<file path="config.mk">
export PLATFORM = asap7
export DESIGN_NAME = flip_sequencer_flat
export DESIGN_NICKNAME = d
export VERILOG_FILES = /design/src/rtl/flip_sequencer_if.sv /design/src/rtl/flip_sequencer.sv /design/src/flat_wrapper.sv
export SDC_FILE = /design/constraint.sdc
export NUM_CORES = 1
export LEC_CHECK = 0
export BUFFER_PORTS_ARGS = -buffer_cell BUFx2_ASAP7_75t_R
export CORE_UTILIZATION = 59
export CORNER = TC
export CTS_BUF_LIST = BUFx2_ASAP7_75t_R BUFx4_ASAP7_75t_R BUFx8_ASAP7_75t_R
export DETAILED_ROUTE_END_ITERATION = 7
export PLACE_DENSITY = 0.83
export SETUP_SLACK_MARGIN = 10.0
export SYNTH_ARGS = -nofsm -noshare
export SYNTH_HDL_FRONTEND = slang
export SYNTH_SLANG_ARGS = --single-unit
</file>
<file path="constraint.sdc">
# times in ps, capacitances in fF
create_clock -name clk -period 380 [get_ports clk]
set_input_delay 0 -clock clk [delete_from_list [all_inputs] [get_ports clk]]
set_output_delay 0 -clock clk [all_outputs]
set_load 5 [all_outputs]
</file>
<file path="src/rtl/flip_sequencer_if.sv">
// -----------------------------------------------------------------------------
// flip_sequencer_if
//   Bundles the config-manager handshake, the core safety/status inputs and the
//   sequencer outputs of flip_sequencer into one interface.
//
//   Modports
//     slave  : the sequencer's view (status/handshake inputs in, control out)
//     master : the environment's view (drives inputs, observes outputs)
//
//   Signals
//     request_flip          level request to promote the shadow config
//     core_idle             core has no active work
//     core_pipeline_drained core pipeline is empty
//     no_outstanding_active no in-flight active-core memory requests
//     layer_start_pulse     one-cycle pulse after the flip completes
//     err_clr               clears timeout_err
//     flip_ack              one-cycle acknowledge to the config manager
//     core_hold             blocks the core from issuing new work
//     core_start            one-cycle pulse: core begins the new layer
//     busy                  sequencer is not idle
//     layer_count[15:0]     completed flips, wraps at 2^16
//     timeout_err           sticky drain-timeout flag
//     last_drain_cycles     DRAIN length of the last flip (FLIP_SEQ_PERF_EN only)
//
//   Optional feature macro: FLIP_SEQ_PERF_EN
// -----------------------------------------------------------------------------
interface flip_sequencer_if;
  logic        request_flip;
  logic        core_idle;
  logic        core_pipeline_drained;
  logic        no_outstanding_active;
  logic        layer_start_pulse;
  logic        err_clr;
  logic        flip_ack;
  logic        core_hold;
  logic        core_start;
  logic        busy;
  logic [15:0] layer_count;
  logic        timeout_err;
`ifdef FLIP_SEQ_PERF_EN
  logic [15:0] last_drain_cycles;
`endif

  modport slave (
    input  request_flip,
    input  core_idle,
    input  core_pipeline_drained,
    input  no_outstanding_active,
    input  layer_start_pulse,
    input  err_clr,
    output flip_ack,
    output core_hold,
    output core_start,
    output busy,
    output layer_count,
`ifdef FLIP_SEQ_PERF_EN
    output last_drain_cycles,
`endif
    output timeout_err
  );

  modport master (
    output request_flip,
    output core_idle,
    output core_pipeline_drained,
    output no_outstanding_active,
    output layer_start_pulse,
    output err_clr,
    input  flip_ack,
    input  core_hold,
    input  core_start,
    input  busy,
    input  layer_count,
`ifdef FLIP_SEQ_PERF_EN
    input  last_drain_cycles,
`endif
    input  timeout_err
  );
endinterface

</file>
<file path="src/rtl/flip_sequencer.sv">
// -----------------------------------------------------------------------------
// flip_sequencer
//   Sequences a shadow-config "flip": on request it holds the core, waits until
//   the core is idle, drained and has no outstanding memory traffic for
//   SETTLE_CYCLES consecutive cycles, acknowledges the flip, then waits for the
//   layer start pulse and releases the core with a one-cycle core_start.
//   A drain that lasts DRAIN_TIMEOUT cycles raises a sticky timeout_err but the
//   sequencer keeps waiting; dropping request_flip in DRAIN aborts the flip.
//
//   Parameters
//     SETTLE_CYCLES  consecutive safe cycles required before acknowledging
//     DRAIN_TIMEOUT  DRAIN cycles before timeout_err is flagged
//
//   Ports
//     clk    rising-edge clock
//     rst_n  asynchronous active-low reset
//     bus    flip_sequencer_if.slave (handshake, core status, outputs)
//
//   Optional feature macro: FLIP_SEQ_PERF_EN adds bus.last_drain_cycles, the
//   saturating DRAIN wait-counter value captured on entry to ACK.
//
//   Every output comes straight from a flop; the next values are computed from
//   the next state, so there is no combinational input-to-output path.
// -----------------------------------------------------------------------------
module flip_sequencer #(
  parameter int SETTLE_CYCLES = 2,
  parameter int DRAIN_TIMEOUT = 1024
) (
  input  logic               clk,
  input  logic               rst_n,
  flip_sequencer_if.slave    bus
);

  typedef enum logic [1:0] {
    S_IDLE       = 2'd0,
    S_DRAIN      = 2'd1,
    S_ACK        = 2'd2,
    S_WAIT_START = 2'd3
  } state_t;

  localparam logic [31:0] SETTLE_W  = 32'(SETTLE_CYCLES);
  localparam logic [31:0] TIMEOUT_W = 32'(DRAIN_TIMEOUT);

  state_t      state_reg, state_next;
  logic [15:0] settle_reg, settle_next;
  logic [15:0] wait_reg, wait_next;
  logic [15:0] layer_count_reg, layer_count_next;
  logic        flip_ack_reg, flip_ack_next;
  logic        core_hold_reg, core_hold_next;
  logic        core_start_reg, core_start_next;
  logic        busy_reg, busy_next;
  logic        timeout_err_reg, timeout_err_next;

  logic        safe;
  logic [15:0] settle_inc;
  logic [15:0] wait_inc;
  logic        settle_done;
  logic        timeout_hit;
  logic        start_take;

`ifdef FLIP_SEQ_PERF_EN
  logic [15:0] last_drain_reg, last_drain_next;
`endif

  // ---------------------------------------------------------------------------
  // State register and all output/counter flops
  // ---------------------------------------------------------------------------
  always_ff @(posedge clk or negedge rst_n) begin
    if (!rst_n) begin
      state_reg       <= S_IDLE;
      settle_reg      <= 16'd0;
      wait_reg        <= 16'd0;
      layer_count_reg <= 16'd0;
      flip_ack_reg    <= 1'b0;
      core_hold_reg   <= 1'b0;
      core_start_reg  <= 1'b0;
      busy_reg        <= 1'b0;
      timeout_err_reg <= 1'b0;
`ifdef FLIP_SEQ_PERF_EN
      last_drain_reg  <= 16'd0;
`endif
    end else begin
      state_reg       <= state_next;
      settle_reg      <= settle_next;
      wait_reg        <= wait_next;
      layer_count_reg <= layer_count_next;
      flip_ack_reg    <= flip_ack_next;
      core_hold_reg   <= core_hold_next;
      core_start_reg  <= core_start_next;
      busy_reg        <= busy_next;
      timeout_err_reg <= timeout_err_next;
`ifdef FLIP_SEQ_PERF_EN
      last_drain_reg  <= last_drain_next;
`endif
    end
  end

  // ---------------------------------------------------------------------------
  // Next-state and next-output logic
  // ---------------------------------------------------------------------------
  always_comb begin
    state_next       = state_reg;
    start_take       = 1'b0;
    settle_next      = 16'd0;
    wait_next        = 16'd0;
    layer_count_next = layer_count_reg;
    timeout_err_next = timeout_err_reg;

    safe = bus.core_idle & bus.core_pipeline_drained & bus.no_outstanding_active;

    // Both counters saturate so a stuck drain can never wrap back below the
    // timeout threshold.
    settle_inc = (settle_reg == 16'hFFFF) ? settle_reg : settle_reg + 16'd1;
    wait_inc   = (wait_reg   == 16'hFFFF) ? wait_reg   : wait_reg   + 16'd1;

    // Compare the post-increment count so that the ack leaves DRAIN on the
    // cycle in which the SETTLE_CYCLES-th consecutive safe cycle is seen.
    settle_done = ({16'd0, settle_inc} >= SETTLE_W);
    timeout_hit = ({16'd0, wait_inc}   >= TIMEOUT_W);

    case (state_reg)
      S_IDLE: begin
        if (bus.request_flip) state_next = S_DRAIN;
      end
      S_DRAIN: begin
        // Withdrawing the request beats a same-cycle settle completion.
        if (!bus.request_flip)          state_next = S_IDLE;
        else if (safe && settle_done)   state_next = S_ACK;
      end
      S_ACK: begin
        // A start pulse coinciding with the ack is taken immediately.
        if (bus.layer_start_pulse) begin
          state_next = S_IDLE;
          start_take = 1'b1;
        end else begin
          state_next = S_WAIT_START;
        end
      end
      S_WAIT_START: begin
        if (bus.layer_start_pulse) begin
          state_next = S_IDLE;
          start_take = 1'b1;
        end
      end
      default: state_next = S_IDLE;
    endcase

    // Counters only carry a value while DRAIN continues; any exit clears them
    // so the next flip starts from zero.
    if (state_reg == S_DRAIN && state_next == S_DRAIN) begin
      settle_next = safe ? settle_inc : 16'd0;
      wait_next   = wait_inc;
    end

    if (start_take) layer_count_next = layer_count_reg + 16'd1;

    // The set condition only exists while draining past the timeout, and there
    // it must win; elsewhere err_clr is free to clear the flag.
    if (state_reg == S_DRAIN && timeout_hit) timeout_err_next = 1'b1;
    else if (bus.err_clr)                    timeout_err_next = 1'b0;

    flip_ack_next   = (state_reg == S_DRAIN) && (state_next == S_ACK);
    core_hold_next  = (state_next != S_IDLE);
    busy_next       = (state_next != S_IDLE);
    core_start_next = start_take;

`ifdef FLIP_SEQ_PERF_EN
    last_drain_next = flip_ack_next ? wait_inc : last_drain_reg;
`endif
  end

  assign bus.flip_ack    = flip_ack_reg;
  assign bus.core_hold   = core_hold_reg;
  assign bus.core_start  = core_start_reg;
  assign bus.busy        = busy_reg;
  assign bus.layer_count = layer_count_reg;
  assign bus.timeout_err = timeout_err_reg;
`ifdef FLIP_SEQ_PERF_EN
  assign bus.last_drain_cycles = last_drain_reg;
`endif

endmodule

</file>
<file path="src/flat_wrapper.sv">
// flat-port wrapper written by rule: the top's interface ports become plain ports
module flip_sequencer_flat 
#(
  parameter int SETTLE_CYCLES = 2,
  parameter int DRAIN_TIMEOUT = 1024
)
  (clk, rst_n, bus_request_flip, bus_core_idle, bus_core_pipeline_drained, bus_no_outstanding_active, bus_layer_start_pulse, bus_err_clr, bus_flip_ack, bus_core_hold, bus_core_start, bus_busy, bus_layer_count, bus_timeout_err);
  flip_sequencer_if bus_i ();
  input  logic clk;
  input  logic rst_n;
  input wire logic [$bits(bus_i.request_flip)-1:0] bus_request_flip;
  input wire logic [$bits(bus_i.core_idle)-1:0] bus_core_idle;
  input wire logic [$bits(bus_i.core_pipeline_drained)-1:0] bus_core_pipeline_drained;
  input wire logic [$bits(bus_i.no_outstanding_active)-1:0] bus_no_outstanding_active;
  input wire logic [$bits(bus_i.layer_start_pulse)-1:0] bus_layer_start_pulse;
  input wire logic [$bits(bus_i.err_clr)-1:0] bus_err_clr;
  output wire logic [$bits(bus_i.flip_ack)-1:0] bus_flip_ack;
  output wire logic [$bits(bus_i.core_hold)-1:0] bus_core_hold;
  output wire logic [$bits(bus_i.core_start)-1:0] bus_core_start;
  output wire logic [$bits(bus_i.busy)-1:0] bus_busy;
  output wire logic [$bits(bus_i.layer_count)-1:0] bus_layer_count;
  output wire logic [$bits(bus_i.timeout_err)-1:0] bus_timeout_err;
  assign bus_i.request_flip = bus_request_flip;
  assign bus_i.core_idle = bus_core_idle;
  assign bus_i.core_pipeline_drained = bus_core_pipeline_drained;
  assign bus_i.no_outstanding_active = bus_no_outstanding_active;
  assign bus_i.layer_start_pulse = bus_layer_start_pulse;
  assign bus_i.err_clr = bus_err_clr;
  assign bus_flip_ack = bus_i.flip_ack;
  assign bus_core_hold = bus_i.core_hold;
  assign bus_core_start = bus_i.core_start;
  assign bus_busy = bus_i.busy;
  assign bus_layer_count = bus_i.layer_count;
  assign bus_timeout_err = bus_i.timeout_err;
  flip_sequencer #(.SETTLE_CYCLES(SETTLE_CYCLES), .DRAIN_TIMEOUT(DRAIN_TIMEOUT)) u_core (.clk(clk), .rst_n(rst_n), .bus(bus_i));
endmodule
</file>
<file path="asap7_excerpts/config.mk">
# Excerpt of asap7/config.mk
# The design's config.mk overrides what is set with ?=.
export DONT_USE_CELLS          = *x1p*_ASAP7* *xp*_ASAP7*
export DONT_USE_CELLS          += SDF* ICG*
export IO_PLACER_H             ?= M4
export IO_PLACER_V             ?= M5
export PLACE_DENSITY ?= 0.60
export MIN_ROUTING_LAYER       ?= M2
export MIN_CLK_ROUTING_LAYER   ?= M4
export MAX_ROUTING_LAYER       ?= M7
</file>
<file path="asap7_excerpts/tech.lef">
# Excerpt of asap7/lef/asap7_tech_1x_201209.lef
LAYER M1
  TYPE ROUTING ;
  DIRECTION VERTICAL ;
  PITCH 0.036 ;
  WIDTH 0.018 ;
END M1
LAYER M2
  TYPE ROUTING ;
  DIRECTION HORIZONTAL ;
  WIDTH 0.018 ;
  PITCH 0.045 0.036 ;
END M2
LAYER M3
  TYPE ROUTING ;
  DIRECTION VERTICAL ;
  PITCH 0.036 ;
  WIDTH 0.018 ;
END M3
LAYER M4
  TYPE ROUTING ;
  DIRECTION HORIZONTAL ;
  PITCH 0.048 ;
  WIDTH 0.024 ;
END M4
LAYER M5
  TYPE ROUTING ;
  DIRECTION VERTICAL ;
  PITCH 0.048 ;
  WIDTH 0.024 ;
END M5
LAYER M6
  TYPE ROUTING ;
  DIRECTION HORIZONTAL ;
  PITCH 0.064 ;
  WIDTH 0.032 ;
END M6
LAYER M7
  TYPE ROUTING ;
  DIRECTION VERTICAL ;
  PITCH 0.064 ;
  WIDTH 0.032 ;
  TYPE ROUTING ;
  DIRECTION VERTICAL ;
END M7
# Excerpt of asap7/lef/asap7sc7p5t_28_R_1x_220121a.lef
SITE asap7sc7p5t
  CLASS CORE ;
  SIZE 0.054 BY 0.270 ;
END asap7sc7p5t
</file>
<file path="asap7_excerpts/setRC.tcl">
# Excerpt of asap7/setRC.tcl
# Resistance in kohm and capacitance in fF, per um of wire. Final timing uses extracted values instead.
set_layer_rc -layer M2 -resistance 4.62311E-02 -capacitance 1.84542E-01
set_layer_rc -layer M3 -resistance 3.63251E-02 -capacitance 1.53955E-01
set_layer_rc -layer M4 -resistance 2.03083E-02 -capacitance 1.89434E-01
set_layer_rc -layer M5 -resistance 1.93005E-02 -capacitance 1.71593E-01
set_layer_rc -layer M6 -resistance 1.18619E-02 -capacitance 1.76146E-01
set_layer_rc -layer M7 -resistance 1.25311E-02 -capacitance 1.47030E-01
set_wire_rc -signal -resistance 3.23151E-02 -capacitance 1.73323E-01
set_wire_rc -clock -resistance 5.13971E-02 -capacitance 1.44549E-01
</file>
<file path="asap7_excerpts/cells.lib">
/* Excerpt of the cell library that the flow read, with its values unchanged. Cells: for some kinds
   of gate, the type with the most total area after synthesis (run 1). Some cells of the worst setup
   path after layout (run 1) are included. Delay tables are given for some arcs of that path, cut to
   the rows and columns near its slews and loads. Where several tables fit an arc's edges, the
   slowest sets its delay; tables that set no delay on this path are left out. The other tables are
   samples, cut to their first index points. All files have the units and conditions of the first.
   Everything else is left out. */
/* asap7/lib/NLDM/asap7sc7p5t_INVBUF_RVT_TT_nldm_220122.lib.gz */
library (asap7sc7p5t_INVBUF_RVT_TT_nldm_211120) {
  delay_model : table_lookup;
  capacitive_load_unit (1,ff);
  leakage_power_unit : "1pW";
  time_unit : "1ps";
  voltage_unit : "1V";
  input_threshold_pct_fall : 50;
  input_threshold_pct_rise : 50;
  nom_temperature : 25;
  nom_voltage : 0.7;
  output_threshold_pct_fall : 50;
  output_threshold_pct_rise : 50;
  slew_lower_threshold_pct_fall : 10;
  slew_lower_threshold_pct_rise : 10;
  slew_upper_threshold_pct_fall : 90;
  slew_upper_threshold_pct_rise : 90;
  operating_conditions (PVT_0P7V_25C) {
    process : 1;
    temperature : 25;
    voltage : 0.7;
  }
  cell (INVx1_ASAP7_75t_R) {
    area : 0.04374;
    leakage_power () {
      value : 51.1588;
    }
    pin (Y) {
      direction : output;
      function : "!A";
    }
    pin (A) {
      direction : input;
      capacitance : 0.619928;
    }
  }
}
/* asap7/lib/NLDM/asap7sc7p5t_OA_RVT_TT_nldm_211120.lib.gz */
library (asap7sc7p5t_OA_RVT_TT_nldm_211120) {
  cell (OA21x2_ASAP7_75t_R) {
    area : 0.10206;
    leakage_power () {
      value : 177.822;
    }
    pin (Y) {
      direction : output;
      function : "(A1 * B) + (A2 * B)";
    }
    pin (A1) {
      direction : input;
      capacitance : 0.554684;
    }
    pin (A2) {
      direction : input;
      capacitance : 0.584891;
    }
    pin (B) {
      direction : input;
      capacitance : 0.572654;
    }
  }
}
/* asap7/lib/NLDM/asap7sc7p5t_SEQ_RVT_TT_nldm_220123.lib */
library (asap7sc7p5t_SEQ_RVT_TT_nldm_220123) {
  lu_table_template (delay_template_7x7) {
    variable_1 : input_net_transition;
    variable_2 : total_output_net_capacitance;
  }
  power_lut_template (passive_power_template_7x1) {
    variable_1 : input_transition_time;
  }
  cell (DFFASRHQNx1_ASAP7_75t_R) {
    area : 0.37908;
    leakage_power () {
      value : 288.555;
    }
    pin (QN) {
      direction : output;
      function : "IQN";
      timing () {
        related_pin : "CLK";
        timing_sense : non_unate;
        timing_type : rising_edge;
        cell_fall (delay_template_7x7) {
          index_1 ("10, 20, 40");
          index_2 ("0.72, 1.44, 2.88, 5.76");
          values ( \
            "54.0278, 59.8579, 68.9454, 82.3745", \
            "57.3852, 63.2169, 72.3062, 85.7377", \
            "63.0432, 68.8819, 77.9739, 91.4094" \
          );
        }
      }
    }
    pin (CLK) {
      direction : input;
      capacitance : 0.462899;
      internal_power () {
        when : "(!D * !RESETN * !SETN * !QN)";
        rise_power (passive_power_template_7x1) {
          index_1 ("5, 10");
          values ( \
            "0.267014, 0.264108" \
          );
        }
      }
    }
    pin (D) {
      direction : input;
      capacitance : 0.561679;
    }
    pin (RESETN) {
      direction : input;
      capacitance : 0.73979;
    }
    pin (SETN) {
      direction : input;
      capacitance : 1.07945;
    }
    ff (IQN,IQNN) {
      clear : "!SETN";
      clocked_on : "CLK";
      next_state : "!D";
      preset : "!RESETN";
    }
  }
}
/* asap7/lib/NLDM/asap7sc7p5t_SIMPLE_RVT_TT_nldm_211120.lib.gz */
library (asap7sc7p5t_SIMPLE_RVT_TT_nldm_211120) {
  lu_table_template (delay_template_7x7_x1) {
    variable_1 : input_net_transition;
    variable_2 : total_output_net_capacitance;
  }
  power_lut_template (power_template_7x7_x1) {
    variable_1 : input_transition_time;
    variable_2 : total_output_net_capacitance;
  }
  cell (OR4x1_ASAP7_75t_R) {
    area : 0.10206;
    leakage_power () {
      value : 88.8269;
    }
    pin (Y) {
      direction : output;
      function : "(A) + (B) + (C) + (D)";
      timing () {
        related_pin : "C";
        timing_sense : positive_unate;
        timing_type : combinational;
        cell_fall (delay_template_7x7_x1) {
          index_1 ("20, 40");
          index_2 ("1.44, 2.88");
          values ( \
            "43.1296, 49.7185", \
            "46.9748, 53.553" \
          );
        }
      }
      timing () {
        related_pin : "D";
        timing_sense : positive_unate;
        timing_type : combinational;
        cell_fall (delay_template_7x7_x1) {
          index_1 ("20, 40");
          index_2 ("2.88, 5.76, 11.52");
          values ( \
            "50.2253, 61.2706, 80.98", \
            "53.5922, 64.6341, 84.3385" \
          );
        }
      }
    }
    pin (A) {
      direction : input;
      capacitance : 0.596175;
    }
    pin (B) {
      direction : input;
      capacitance : 0.551855;
    }
    pin (C) {
      direction : input;
      capacitance : 0.547777;
    }
    pin (D) {
      direction : input;
      capacitance : 0.567232;
    }
  }
  cell (XNOR2x1_ASAP7_75t_R) {
    area : 0.17496;
    pin (Y) {
      direction : output;
      function : "(A * B) + (!A * !B)";
      timing () {
        related_pin : "B";
        timing_sense : negative_unate;
        timing_type : combinational;
        when : "!A";
        cell_rise (delay_template_7x7_x1) {
          index_1 ("10, 20, 40, 80");
          index_2 ("0.72, 1.44, 2.88");
          values ( \
            "11.5028, 14.4283, 20.1253", \
            "13.9732, 17.0987, 22.7931", \
            "17.5456, 21.2578, 27.8276", \
            "22.6463, 27.2954, 35.4204" \
          );
        }
      }
    }
    pin (A) {
      direction : input;
      capacitance : 1.51956;
    }
    pin (B) {
      direction : input;
      capacitance : 1.51635;
    }
  }
  cell (XNOR2x2_ASAP7_75t_R) {
    area : 0.16038;
    leakage_power () {
      value : 236.537;
    }
    pin (Y) {
      direction : output;
      function : "(A * B) + (!A * !B)";
      internal_power () {
        related_pin : "B";
        when : "!A";
        rise_power (power_template_7x7_x1) {
          index_1 ("5, 10");
          index_2 ("1.44, 2.88");
          values ( \
            "0.489691, 0.497529", \
            "0.485732, 0.493245" \
          );
        }
      }
    }
    pin (A) {
      direction : input;
      capacitance : 0.972655;
    }
    pin (B) {
      direction : input;
      capacitance : 0.940348;
    }
  }
}
</file>
### Cells and area after synthesis (run 1), for the excerpt's cell types

Instances and area
* DFFASRHQNx1: number 39, area 14.784 sq um
* XNOR2x2: number 13, area 2.085 sq um
* INVx1: number 39, area 1.706 sq um
* OR4x1: number 10, area 1.021 sq um
* OA21x2: number 6, area 0.612 sq um
* XNOR2x1: number 2, area 0.350 sq um
* types not in the excerpt (23): number 76, area 7.684 sq um
* all cells: number 185, area 28.241 sq um

### Slew, load and delay along the final worst setup path (run 1)

With extracted wires. A load is pins plus wire; the timer also models wire resistance, so a delay can differ from the table's value at that load.

* kind: register to register
* clock arrival at the launching flip-flop: 53.0 ps

Arc by arc
* DFFASRHQNx1: arc CLK->QN, edge in and out rise->fall, wire delay to the input 0.0 ps, slew at the input 34.4 ps, load 2.68 fF, cell delay 75.0 ps, output arrival 128.0 ps
* OR4x1: arc A->Y, edge in and out fall->fall, wire delay to the input 0.2 ps, slew at the input 37.2 ps, load 1.77 fF, cell delay 45.3 ps, output arrival 173.4 ps
* OR4x1: arc D->Y, edge in and out fall->fall, wire delay to the input 0.2 ps, slew at the input 22.0 ps, load 5.79 fF, cell delay 61.1 ps, output arrival 234.7 ps
* OR4x2: arc C->Y, edge in and out fall->fall, wire delay to the input 1.2 ps, slew at the input 50.2 ps, load 4.50 fF, cell delay 62.2 ps, output arrival 298.1 ps
* OR4x1: arc C->Y, edge in and out fall->fall, wire delay to the input 0.4 ps, slew at the input 29.7 ps, load 2.35 fF, cell delay 49.0 ps, output arrival 347.5 ps
* XNOR2x1: arc B->Y, edge in and out fall->rise, wire delay to the input 0.3 ps, slew at the input 26.2 ps, load 0.67 fF, cell delay 14.8 ps, output arrival 362.6 ps

* arrival: 362.7 ps
* data required time: 416.5 ps
* setup slack: 53.8 ps

==> impl_metrics.csv, run 1 <==
group,metric,value,unit
logic_synthesis,ys_seq_area_frac,0.523,
clock_tree,cts_buffer_depth,2,
grt,grtUsagem2,0.162,
min_path,hp-class,"in -> async",
cells_and_area,area_delta_synth_final,23.5,%
power,peakVddDrop,1.36,mV
job,max_cap_violations,0,
sta,finalClockSkew,5.37,ps
logic_synthesis,synthCells,185,
die,io_pins,29,
place,gp_congestion,0.526,
sta,fin_crit_sh,0.858,
logic_synthesis,ys_warn_count,1,
cells_and_area,num-fill-cells,241,
logic_synthesis,mappedNetlistArea,28.2,µm²
die,die_area,79.5,µm²
drt,drt_iter0_drc,29,
clock_tree,clockRootBuffer,"BUFx2",
drt,vias,1858,
grt,grt_max_degree,40,
sta,worst_pin_slew,169,ps
cells_and_area,postLayoutCellArea,34.9,µm²
critical_path,cp.arrival,363,ps
sta,min_period,326,ps
critical_path,r2r_slack,54,ps
cells_and_area,fin_util,0.753,
clock_tree,cts-buffers-inserted,5,
place,dp_hpwl,320,µm
sta,hold-worst-slack,0.966,ps
logic_synthesis,ys_types,29,
sta,slew_violations,0,
power,p_per_area,5110,nW/µm²
cells_and_area,drive_gt1_frac,0.343,
die,num_rows,25,
outcome,status,"completed",
place,placed_area,33.0,µm²
die,die_w,8.92,µm
clock_tree,cts_sinks,39,
die,initial_core_util,0.610,
critical_path,required,416,ps
sta,setup_tns,0,ps
clock_tree,cts_resized,0,
grt,track_usage,0.0739,
grt,grt_pass1_vias,1726,
drt,first_pass_iters,4,
critical_path,end_kind,"register",
cells_and_area,nNetsFinal,278,
critical_path,crit_fanout,7,
drt,wl,428,µm
clock_tree,clk_latency,54,ps
drt,wl_per_cell,1.33,µm
sta,max_freq,3.07,GHz
grt,m3_usage,0.142,
drt,ant_nets,0,
clock_tree,htreeDepth,2,
sta,max-slew-margin-rel,0.472,
logic_synthesis,synth.ff_latch_count,39,
clock_tree,tritoncts,"done",
drt,drc_errors,0,
grt,top_usage_layer,"M2",
grt,grtUsagem4,0.0289,
sta,hold_violations,0,
sta,grt_setup_unrepaired,"false",
die,die_h,8.92,µm
critical_path,worst-setup-path-type,"reg -> reg",
critical_path,start_kind,"register",
grt,grt_overflow,0,
critical_path,worstReg2RegStart,"u_core.bus.layer_count[1]",
grt,grt_pass1_wl,743,µm
critical_path,timing.rr.end,"u_core.bus.layer_count[15]",
place,io_buffer_count,28,
logic_synthesis,avgSynthCellArea,0.153,µm²
cells_and_area,diodes,0,
clock_tree,postCtsSetupRepairBufs,0,
die,core,46.3,µm²
drt,vias_per_cell,5.79,
sta,setup-violations-final,0,
critical_path,r2r_cells,5,
clock_tree,cts_hold_buf,17,
power,leakagePower,0.0226,µW
clock_tree,clkTransAtPathRegs,37,ps
-- worst max path at each step --
stage	end	from
after floorplan	u_core.bus.layer_count[15]	u_core.bus.layer_count[1]
after global placement	u_core.bus.layer_count[15]	u_core.bus.layer_count[1]
after detailed placement	u_core.bus.layer_count[15]	u_core.bus.layer_count[1]
after CTS	u_core.bus.layer_count[15]	u_core.bus.layer_count[1]
after global routing	u_core.bus.layer_count[15]	u_core.bus.layer_count[1]
final	u_core.bus.layer_count[15]	u_core.bus.layer_count[1]
-- report_power, final --
part / internal (µW) / total, µW / switching [µW]
Clock: 23.9 / 62.9 / 39.0
Combinational: 11.0 / 30.0 / 19.0
Sequential: 82.2 / 85.4 / 3.26
-- worst max-delay path, stage by stage, from the launching register on --
cell         delay [ps]
DFFASRHQNx1          75
OR4x1                45
OR4x1                61
OR4x2                62
OR4x1                49
XNOR2x1              15
-- Yosys cell counts --
master	instances	area, µm²
OR4x2	1	0.117
OA31x2	1	0.219
NAND2x1	5	0.437
AND2x2	6	0.525
OAI21x1	5	0.583
OR5x1	2	0.233
AND3x1	5	0.437
AO21x1	5	0.437
INVx1	39	1.71
AO221x1	1	0.146
XOR2x2	2	0.321
NOR3x1	2	0.321
AND5x1	1	0.117
DFFASRHQNx1	39	14.8
XNOR2x2	13	2.08
TIEHIx1	1	0.0437
OR3x1	11	0.962
AND4x1	5	0.510
OR4x1	10	1.02
AOI21x1	1	0.117
OR2x2	6	0.525
NOR2x1	5	0.437
OA211x2	4	0.467
OR2x4	1	0.117
XNOR2x1	2	0.350
BUFx6f	1	0.146
AOI211x1	1	0.175
OA21x2	6	0.612
BUFx2	4	0.292
-- layout make-up --
class	count	area [µm²]	share of cell area
flip-flops and latches	39	14.8	0.424
multi-input cells	101	11.3	0.323
repair buffers	45	3.28	0.0941
inverters	39	1.71	0.0489
tie cells	39	1.71	0.0489
well taps	50	1.46	0.0418
clock buffers	6	0.539	0.0155
clock inverters	2	0.131	0.00376
-- kinds of logic after synthesis --
| kind of cell | share of synthesized area |
|---|---|
| xor gates and xnor gates | 0.0976 |
| buffers and inverters | 0.0759 |
| other | 0.00155 |
| and+or+nand+nor | 0.204 |
| AOI/OAI and AO/OA | 0.0976 |
| DFF | 0.523 |
-- layer usage --
metal | part of all wire | wire, µm | vias up
M1 | - | - | 729
M2 | 0.36 | 155 | 991
M3 | 0.48 | 206 | 117
M4 | 0.11 | 45 | 21
M5 | 0.047 | 20 | 0
M6 | 0 | 0 | 0
M7 | 0 | 0 | -
-- stage by stage --
| stage | total power, µW | setup WS (ps) | std cells |
|---|---|---|---|
| finish | 178 | 53.8 | 321 |
| global route | 185 | 43.9 | 321 |
| CTS | 179 | 53.8 | 321 |
| detailed placement | 116 | 56.2 | 296 |
| global placement | 115 | 62.2 | 296 |
| floorplan | 107 | 67.0 | 223 |
-- placed cells by master, fill, tap and decap left out, drive strengths merged, types with 6 or more instances in the layout --
cell type,n
AND2,6
BUF,51
XNOR2,15
TIEHI,39
OR2,7
OR4,11
DFFASRHQN,39
OA21,6
OR3,11
INV,41
Power figures use the tool's default switching activity.
==> run 2: changes to the inputs <==
- CELL_PAD_IN_SITES_DETAIL_PLACEMENT: unset -> 0
- CELL_PAD_IN_SITES_GLOBAL_PLACEMENT: unset -> 2
- CORE_UTILIZATION: 59 -> 40
- PLACE_DENSITY: 0.83 -> unset
- PLACE_DENSITY_LB_ADDON: unset -> 0.1
==> run 2 against run 1 <==
  * Sequential cell count stayed put
  * First-iteration DRC count is 21% higher
  * Sequential share of layout area is 0.25 points lower
  * Fmax is 2.0% higher
  * Largest power group unchanged
  * Highest routed layer unchanged
  * Critical path depth stayed put
  * Sequential power hardly changed
  * Wire length is 9.6% higher
  * Utilization is 24 points lower
==> impl_metrics.csv, run 2 (same netlist as run 1, synthesis figures left out) <==
group,metric,value,unit
outcome,status,"completed",
critical_path,start_kind,"register",
cells_and_area,num-fill-cells,384,
job,max_cap_violations,0,
min_path,hp-class,"in -> reg",
sta,grt_setup_unrepaired,"false",
sta,max_freq,3.13,GHz
die,die_h,10.4,µm
clock_tree,clkTransAtPathRegs,34,ps
drt,drt_iter0_drc,35,
power,p_total,172,µW
critical_path,crit_fanout,7,
clock_tree,clockRootBuffer,"BUFx2",
die,core,67.8,µm²
critical_path,end_kind,"register",
drt,drc_errors,0,
drt,wl,469,µm
sta,setup_tns,0,ps
cells_and_area,layout_common_cells,"BUFx2, INVx1, DFFASRHQNx1, TIEHIx1, XNOR2x2",
sta,hold_violations,0,
critical_path,path_cells,"OR4x1, OR5x1, NOR2x1, AO221x1, OA31x2",
clock_tree,clk_latency,53,ps
cells_and_area,drive_gt1_frac,0.343,
grt,grt_max_degree,40,
critical_path,required,417,ps
die,initial_core_util,0.417,
power,leakagePower,0.0225,µW
critical_path,slowest_stage,"DFFASRHQNx1",
place,gp_congestion,0.546,
place,dp_hpwl,340,µm
critical_path,worst-path-buf-inv,0,
grt,grt_overflow,0,
clock_tree,cts_sinks,39,
cells_and_area,area_delta_synth_final,24.2,%
drt,wl_per_cell,1.42,µm
clock_tree,tritoncts,"done",
critical_path,r2r_slack,60,ps
die,die_area,108,µm²
place,io_buffer_count,28,
sta,max-slew-margin-rel,0.481,
clock_tree,postCtsSetupRepairBufs,0,
sta,setup-violations-final,0,
die,io_pins,29,
drt,ant_nets,0,
power,peakVddDrop,1.29,mV
critical_path,cp.arrival,357,ps
grt,grt_pass1_vias,1697,
power,p_per_area,4920,nW/µm²
sta,fin_crit_sh,0.842,
sta,slew_violations,0,
clock_tree,cts_buffer_depth,2,
cells_and_area,nNetsFinal,278,
critical_path,crit_family,"simple AND/OR/NAND/NOR gates",
drt,first_pass_iters,2,
sta,min_period,320,ps
cells_and_area,diodes,0,
critical_path,worst-setup-path-type,"reg -> reg",
cells_and_area,final_common_cell,"BUFx2",
sta,finalClockSkew,5.63,ps
grt,track_usage,0.0548,
critical_path,slowest_delay,77,ps
grt,grt_pass1_wl,771,µm
clock_tree,htreeDepth,2,
clock_tree,cts-buffers-inserted,5,
die,die_w,10.4,µm
drt,vias,1885,
drt,vias_per_cell,5.69,
sta,worst_pin_slew,166,ps
die,num_rows,30,
## run 2: final cells by class
class	instances	area [µm²]	share of cell area
Sequential cell	39	14.8	0.421
Multi-Input combinational cell	101	11.3	0.321
Timing Repair Buffer	45	3.30	0.0939
Tap cell	60	1.75	0.0499
Inverter	39	1.71	0.0486
Tie cell	39	1.71	0.0486
Clock buffer	7	0.510	0.0145
Clock inverter	1	0.0583	0.00166
## run 2: report_power, final
| group | leakage (µW) | total, µW | internal (µW) | switching (µW) |
|---|---|---|---|---|
| registers | 0.00613 | 85.4 | 82.2 | 3.19 |
| clock network | 0.000529 | 57.1 | 19.2 | 37.9 |
| logic | 0.0159 | 30.0 | 10.9 | 19.1 |
## run 2: path summary, 6_finish.rpt
path / startpoint / end / depth (start not counted)
setup / recovery: u_core.wait_reg[2] / u_core.bus.timeout_err / 5
hold / removal: bus_request_flip / u_core.wait_reg[15] / 5
setup reg to reg: u_core.wait_reg[2] / u_core.bus.timeout_err / 5
hold reg to reg: u_core.wait_reg[15] / u_core.wait_reg[15] / 1
max in group asynchronous: rst_n / u_core.bus.layer_count[13] / 3
min in group asynchronous: rst_n / u_core.bus.layer_count[2] / 3
## run 2: routing by layer
layer	wire length [µm]	vias up	GRT usage
M7	0	-	0
M6	0	0	0
M5	19	0	0.0223
M4	30	23	0.0222
M3	220	77	0.102
M2	198	1057	0.125
M1	-	728	-
## run 2: repair_timing
action	4_1_cts	5_1_grt
hold buffers	16	0
resized for setup	0	0
hold endpoints to repair	51	0
## run 2: stage by stage
| step | setup WS [ps] | cells | utilization | area, µm² | hold WS [ps] |
|---|---|---|---|---|---|
| 2_1_floorplan | 67.0 | 223 | - | 29.9 | -21.2 |
| 3_5_place_dp | 65.6 | 307 | 0.492 | 33.3 | 20.8 |
| 6_report | 60.2 | 331 | 0.517 | 35.1 | 2.97 |
| 5_1_grt | 52.0 | 331 | 0.517 | 35.1 | 0.242 |
| 3_3_place_gp | 67.6 | 307 | 0.492 | 33.3 | 20.6 |
| 4_1_cts | 60.8 | 331 | 0.517 | 35.1 | 1.28 |
## run 2: worst min-delay path: stages
cell and delay (ps):
BUFx2 15, BUFx2 19, INVx1 7, OR3x1 22
AOI21x1 11
==> run 3: changes to the inputs <==
- CORE_UTILIZATION: 40 -> 36
- clock period: 380 -> 258 ps (I/O delays scaled with it)
==> run 3 against run 2 <==
  * First-iteration DRC count rose by 31%
  * Wire length rose by 11%
  * The flow now finishes with violations (negative setup slack)
  * Clock power rose by 50%
  * Sequential cell count did not move
  * Power rose by 51%
  * Global-route usage rose by 0.25 points
  * Critical path depth did not move
  * Count of clock-buffer cells in the layout did not move
  * Cell area rose by 12%
==> impl_metrics.csv, run 3 (same netlist as run 1, synthesis figures left out) <==
group,metric,value,unit
die,die_w,10.9,µm
place,placed_area,36.7,µm²
cells_and_area,nNetsFinal,324,
die,io_pins,29,
power,p_per_area,6590,nW/µm²
drt,vias_per_cell,5.36,
critical_path,start_kind,"register",
sta,max_freq,3.51,GHz
clock_tree,htreeDepth,2,
sta,finalClockSkew,4.99,ps
critical_path,critPathMostFrequentCell,"OR4x1",
drt,route.m3.wl,251,µm
clock_tree,clkTransAtPathRegs,36,ps
cells_and_area,diodes,0,
cells_and_area,area_delta_synth_final,39.7,%
grt,grt_max_degree,40,
clock_tree,clockRootBuffer,"BUFx2",
critical_path,path_cells,"OR4x1, OR4x1, OR4x2, OR4x1, XNOR2x1",
sta,hold_violations,0,
critical_path,cp.arrival,320,ps
die,num_rows,32,
place,io_buffer_count,28,
critical_path,crit_family,"simple AND/OR/NAND/NOR gates",
power,peakVddDrop,1.80,mV
place,dp_hpwl,373,µm
critical_path,end_kind,"register",
job,max_cap_violations,0,
drt,wl,522,µm
clock_tree,cts-buffers-inserted,5,
sta,max-slew-margin-rel,0.437,
die,core,76.0,µm²
critical_path,required,293,ps
drt,route.layer.m2.wl,217,µm
cells_and_area,layout.cells.non_filler,381,
grt,grt_pass1_wl,907,µm
power,p_int,169,µW
drt,first_pass_iters,3,
grt,grt_pass1_vias,2012,
place,gp_congestion,0.510,
place,pre_cts_slack,-28.0,ps
drt,drc_errors,0,
critical_path,slowest_delay,68,ps
place,place_inst,347,
die,die_h,10.9,µm
sta,fin_crit_sh,1.10,
critical_path,worst-setup-path-type,"reg -> reg",
power,leakagePower,0.0316,µW
grt,grt_overflow,0,
critical_path,worst-path-buf-inv,0,
clock_tree,cts_buffer_depth,2,
power,p_sw,90.8,µW
power,swShare,0.349,
drt,vias,2043,
power,p_clk_frac,0.328,
sta,min_period,285,ps
power,combPwrFrac,0.193,
drt,wl_per_cell,1.37,µm
sta,setup_tns,-295,ps
cells_and_area,layout_common_cells,"BUFx2, BUFx3, INVx1, DFFASRHQNx1, TIEHIx1",
grt,track_usage,0.0574,
sta,fin_ws,-27.0,ps
die,initial_core_util,0.371,
critical_path,slowest_stage,"DFFASRHQNx1",
sta,setup-violations-final,21,
power,p_seq_frac,0.479,
drt,wl_m4,40,µm
critical_path,crit_fanout,4,
drt,ant_nets,0,
clock_tree,clk_latency,52,ps
drt,drt_iter0_drc,46,
cells_and_area,final_common_cell,"BUFx2",
outcome,status,"complete, but fails checks",
cells_and_area,drive_gt1_frac,0.448,
outcome,violations,"negative setup slack",
clock_tree,tritoncts,"done",
clock_tree,cts_sinks,39,
sta,slew_violations,0,
min_path,hp-class,"in -> async",
die,die_area,118,µm²
cells_and_area,postLayoutCellArea,39.5,µm²
sta,worst_pin_slew,180,ps
sta,grt_setup_unrepaired,"true",
run 3: changes by cell type in the layout (fill, tap and decap cells not counted), sizes merged:
cell and change:
BUF +46
run 3: routing by layer:
layer | global-route usage | share of wire | vias to the layer above
M1 | - | - | 820
M2 | 0.132 | 0.42 | 1122
M4 | 0.0197 | 0.077 | 16
M3 | 0.113 | 0.48 | 85
M5 | 0.0153 | 0.027 | 0
M7 | 0 | 0 | -
M6 | 0 | 0 | 0
run 3: metrics by stage:
| step | hold WS (ps) | utilization | total power [µW] |
|---|---|---|---|
| after floorplan | -21.2 | - | 158 |
| after detailed placement | 21.6 | 0.483 | 174 |
| final | 1.87 | 0.519 | 260 |
| after global placement | 21.6 | 0.483 | 175 |
| after CTS | 1.62 | 0.515 | 263 |
| after global routing | 0.682 | 0.519 | 271 |
run 3: worst paths after layout:
| path | startpoint | endpoint | slack, ps | cells after the start |
|---|---|---|---|---|
| worst max-delay path | u_core.bus.layer_count[1] | u_core.bus.layer_count[15] | -27 | 5 |
| worst min-delay path | rst_n | u_core.bus.core_start | 2 | 3 |
| worst max register to register | u_core.bus.layer_count[1] | u_core.bus.layer_count[15] | -27 | 5 |
| worst min register to register | u_core.bus.layer_count[15] | u_core.bus.layer_count[15] | 65 | 2 |
| max in group asynchronous | rst_n | u_core.wait_reg[1] | 212 | 3 |
| min in group clk | bus_request_flip | u_core.wait_reg[15] | 3 | 5 |
run 3: repair_timing:
| action | CTS | global route |
|---|---|---|
| setup buffers | 4 | 3 |
| hold endpoints to repair | 51 | 0 |
| endpoints found under the setup margin | 24 | 27 |
| gates cloned | 0 | 0 |
| resized for setup | 2 | 1 |
| pin swaps | 13 | 4 |
| hold buffers | 19 | 0 |
run 3: power groups by stage:
stage / registers [µW] / clock network [µW] / logic (µW)
finish: 125 / 85.4 / 50.2
floorplan: 129 / 0 / 28.7
global route: 125 / 92.7 / 53.2
detailed placement: 129 / 0 / 45.5
CTS: 125 / 88.5 / 50.0
global placement: 129 / 0 / 45.8
run 3: area by class of cell:
class                   count  area (µm²)
clock buffers               7       0.510
clock inverters             1      0.0583
fillers                   446        36.6
inverters                  39        1.71
multi-input cells         101        11.4
flip-flops and latches     39        14.8
well taps                  64        1.87
tie cells                  39        1.71
repair buffers             91        7.42
run 3: worst register-to-register path, stage delays in order (launching register included):
cell and delay (ps):
DFFASRHQNx1 68, OR4x1 45, OR4x1 40, OR4x2 52
OR4x1 48, XNOR2x1 15
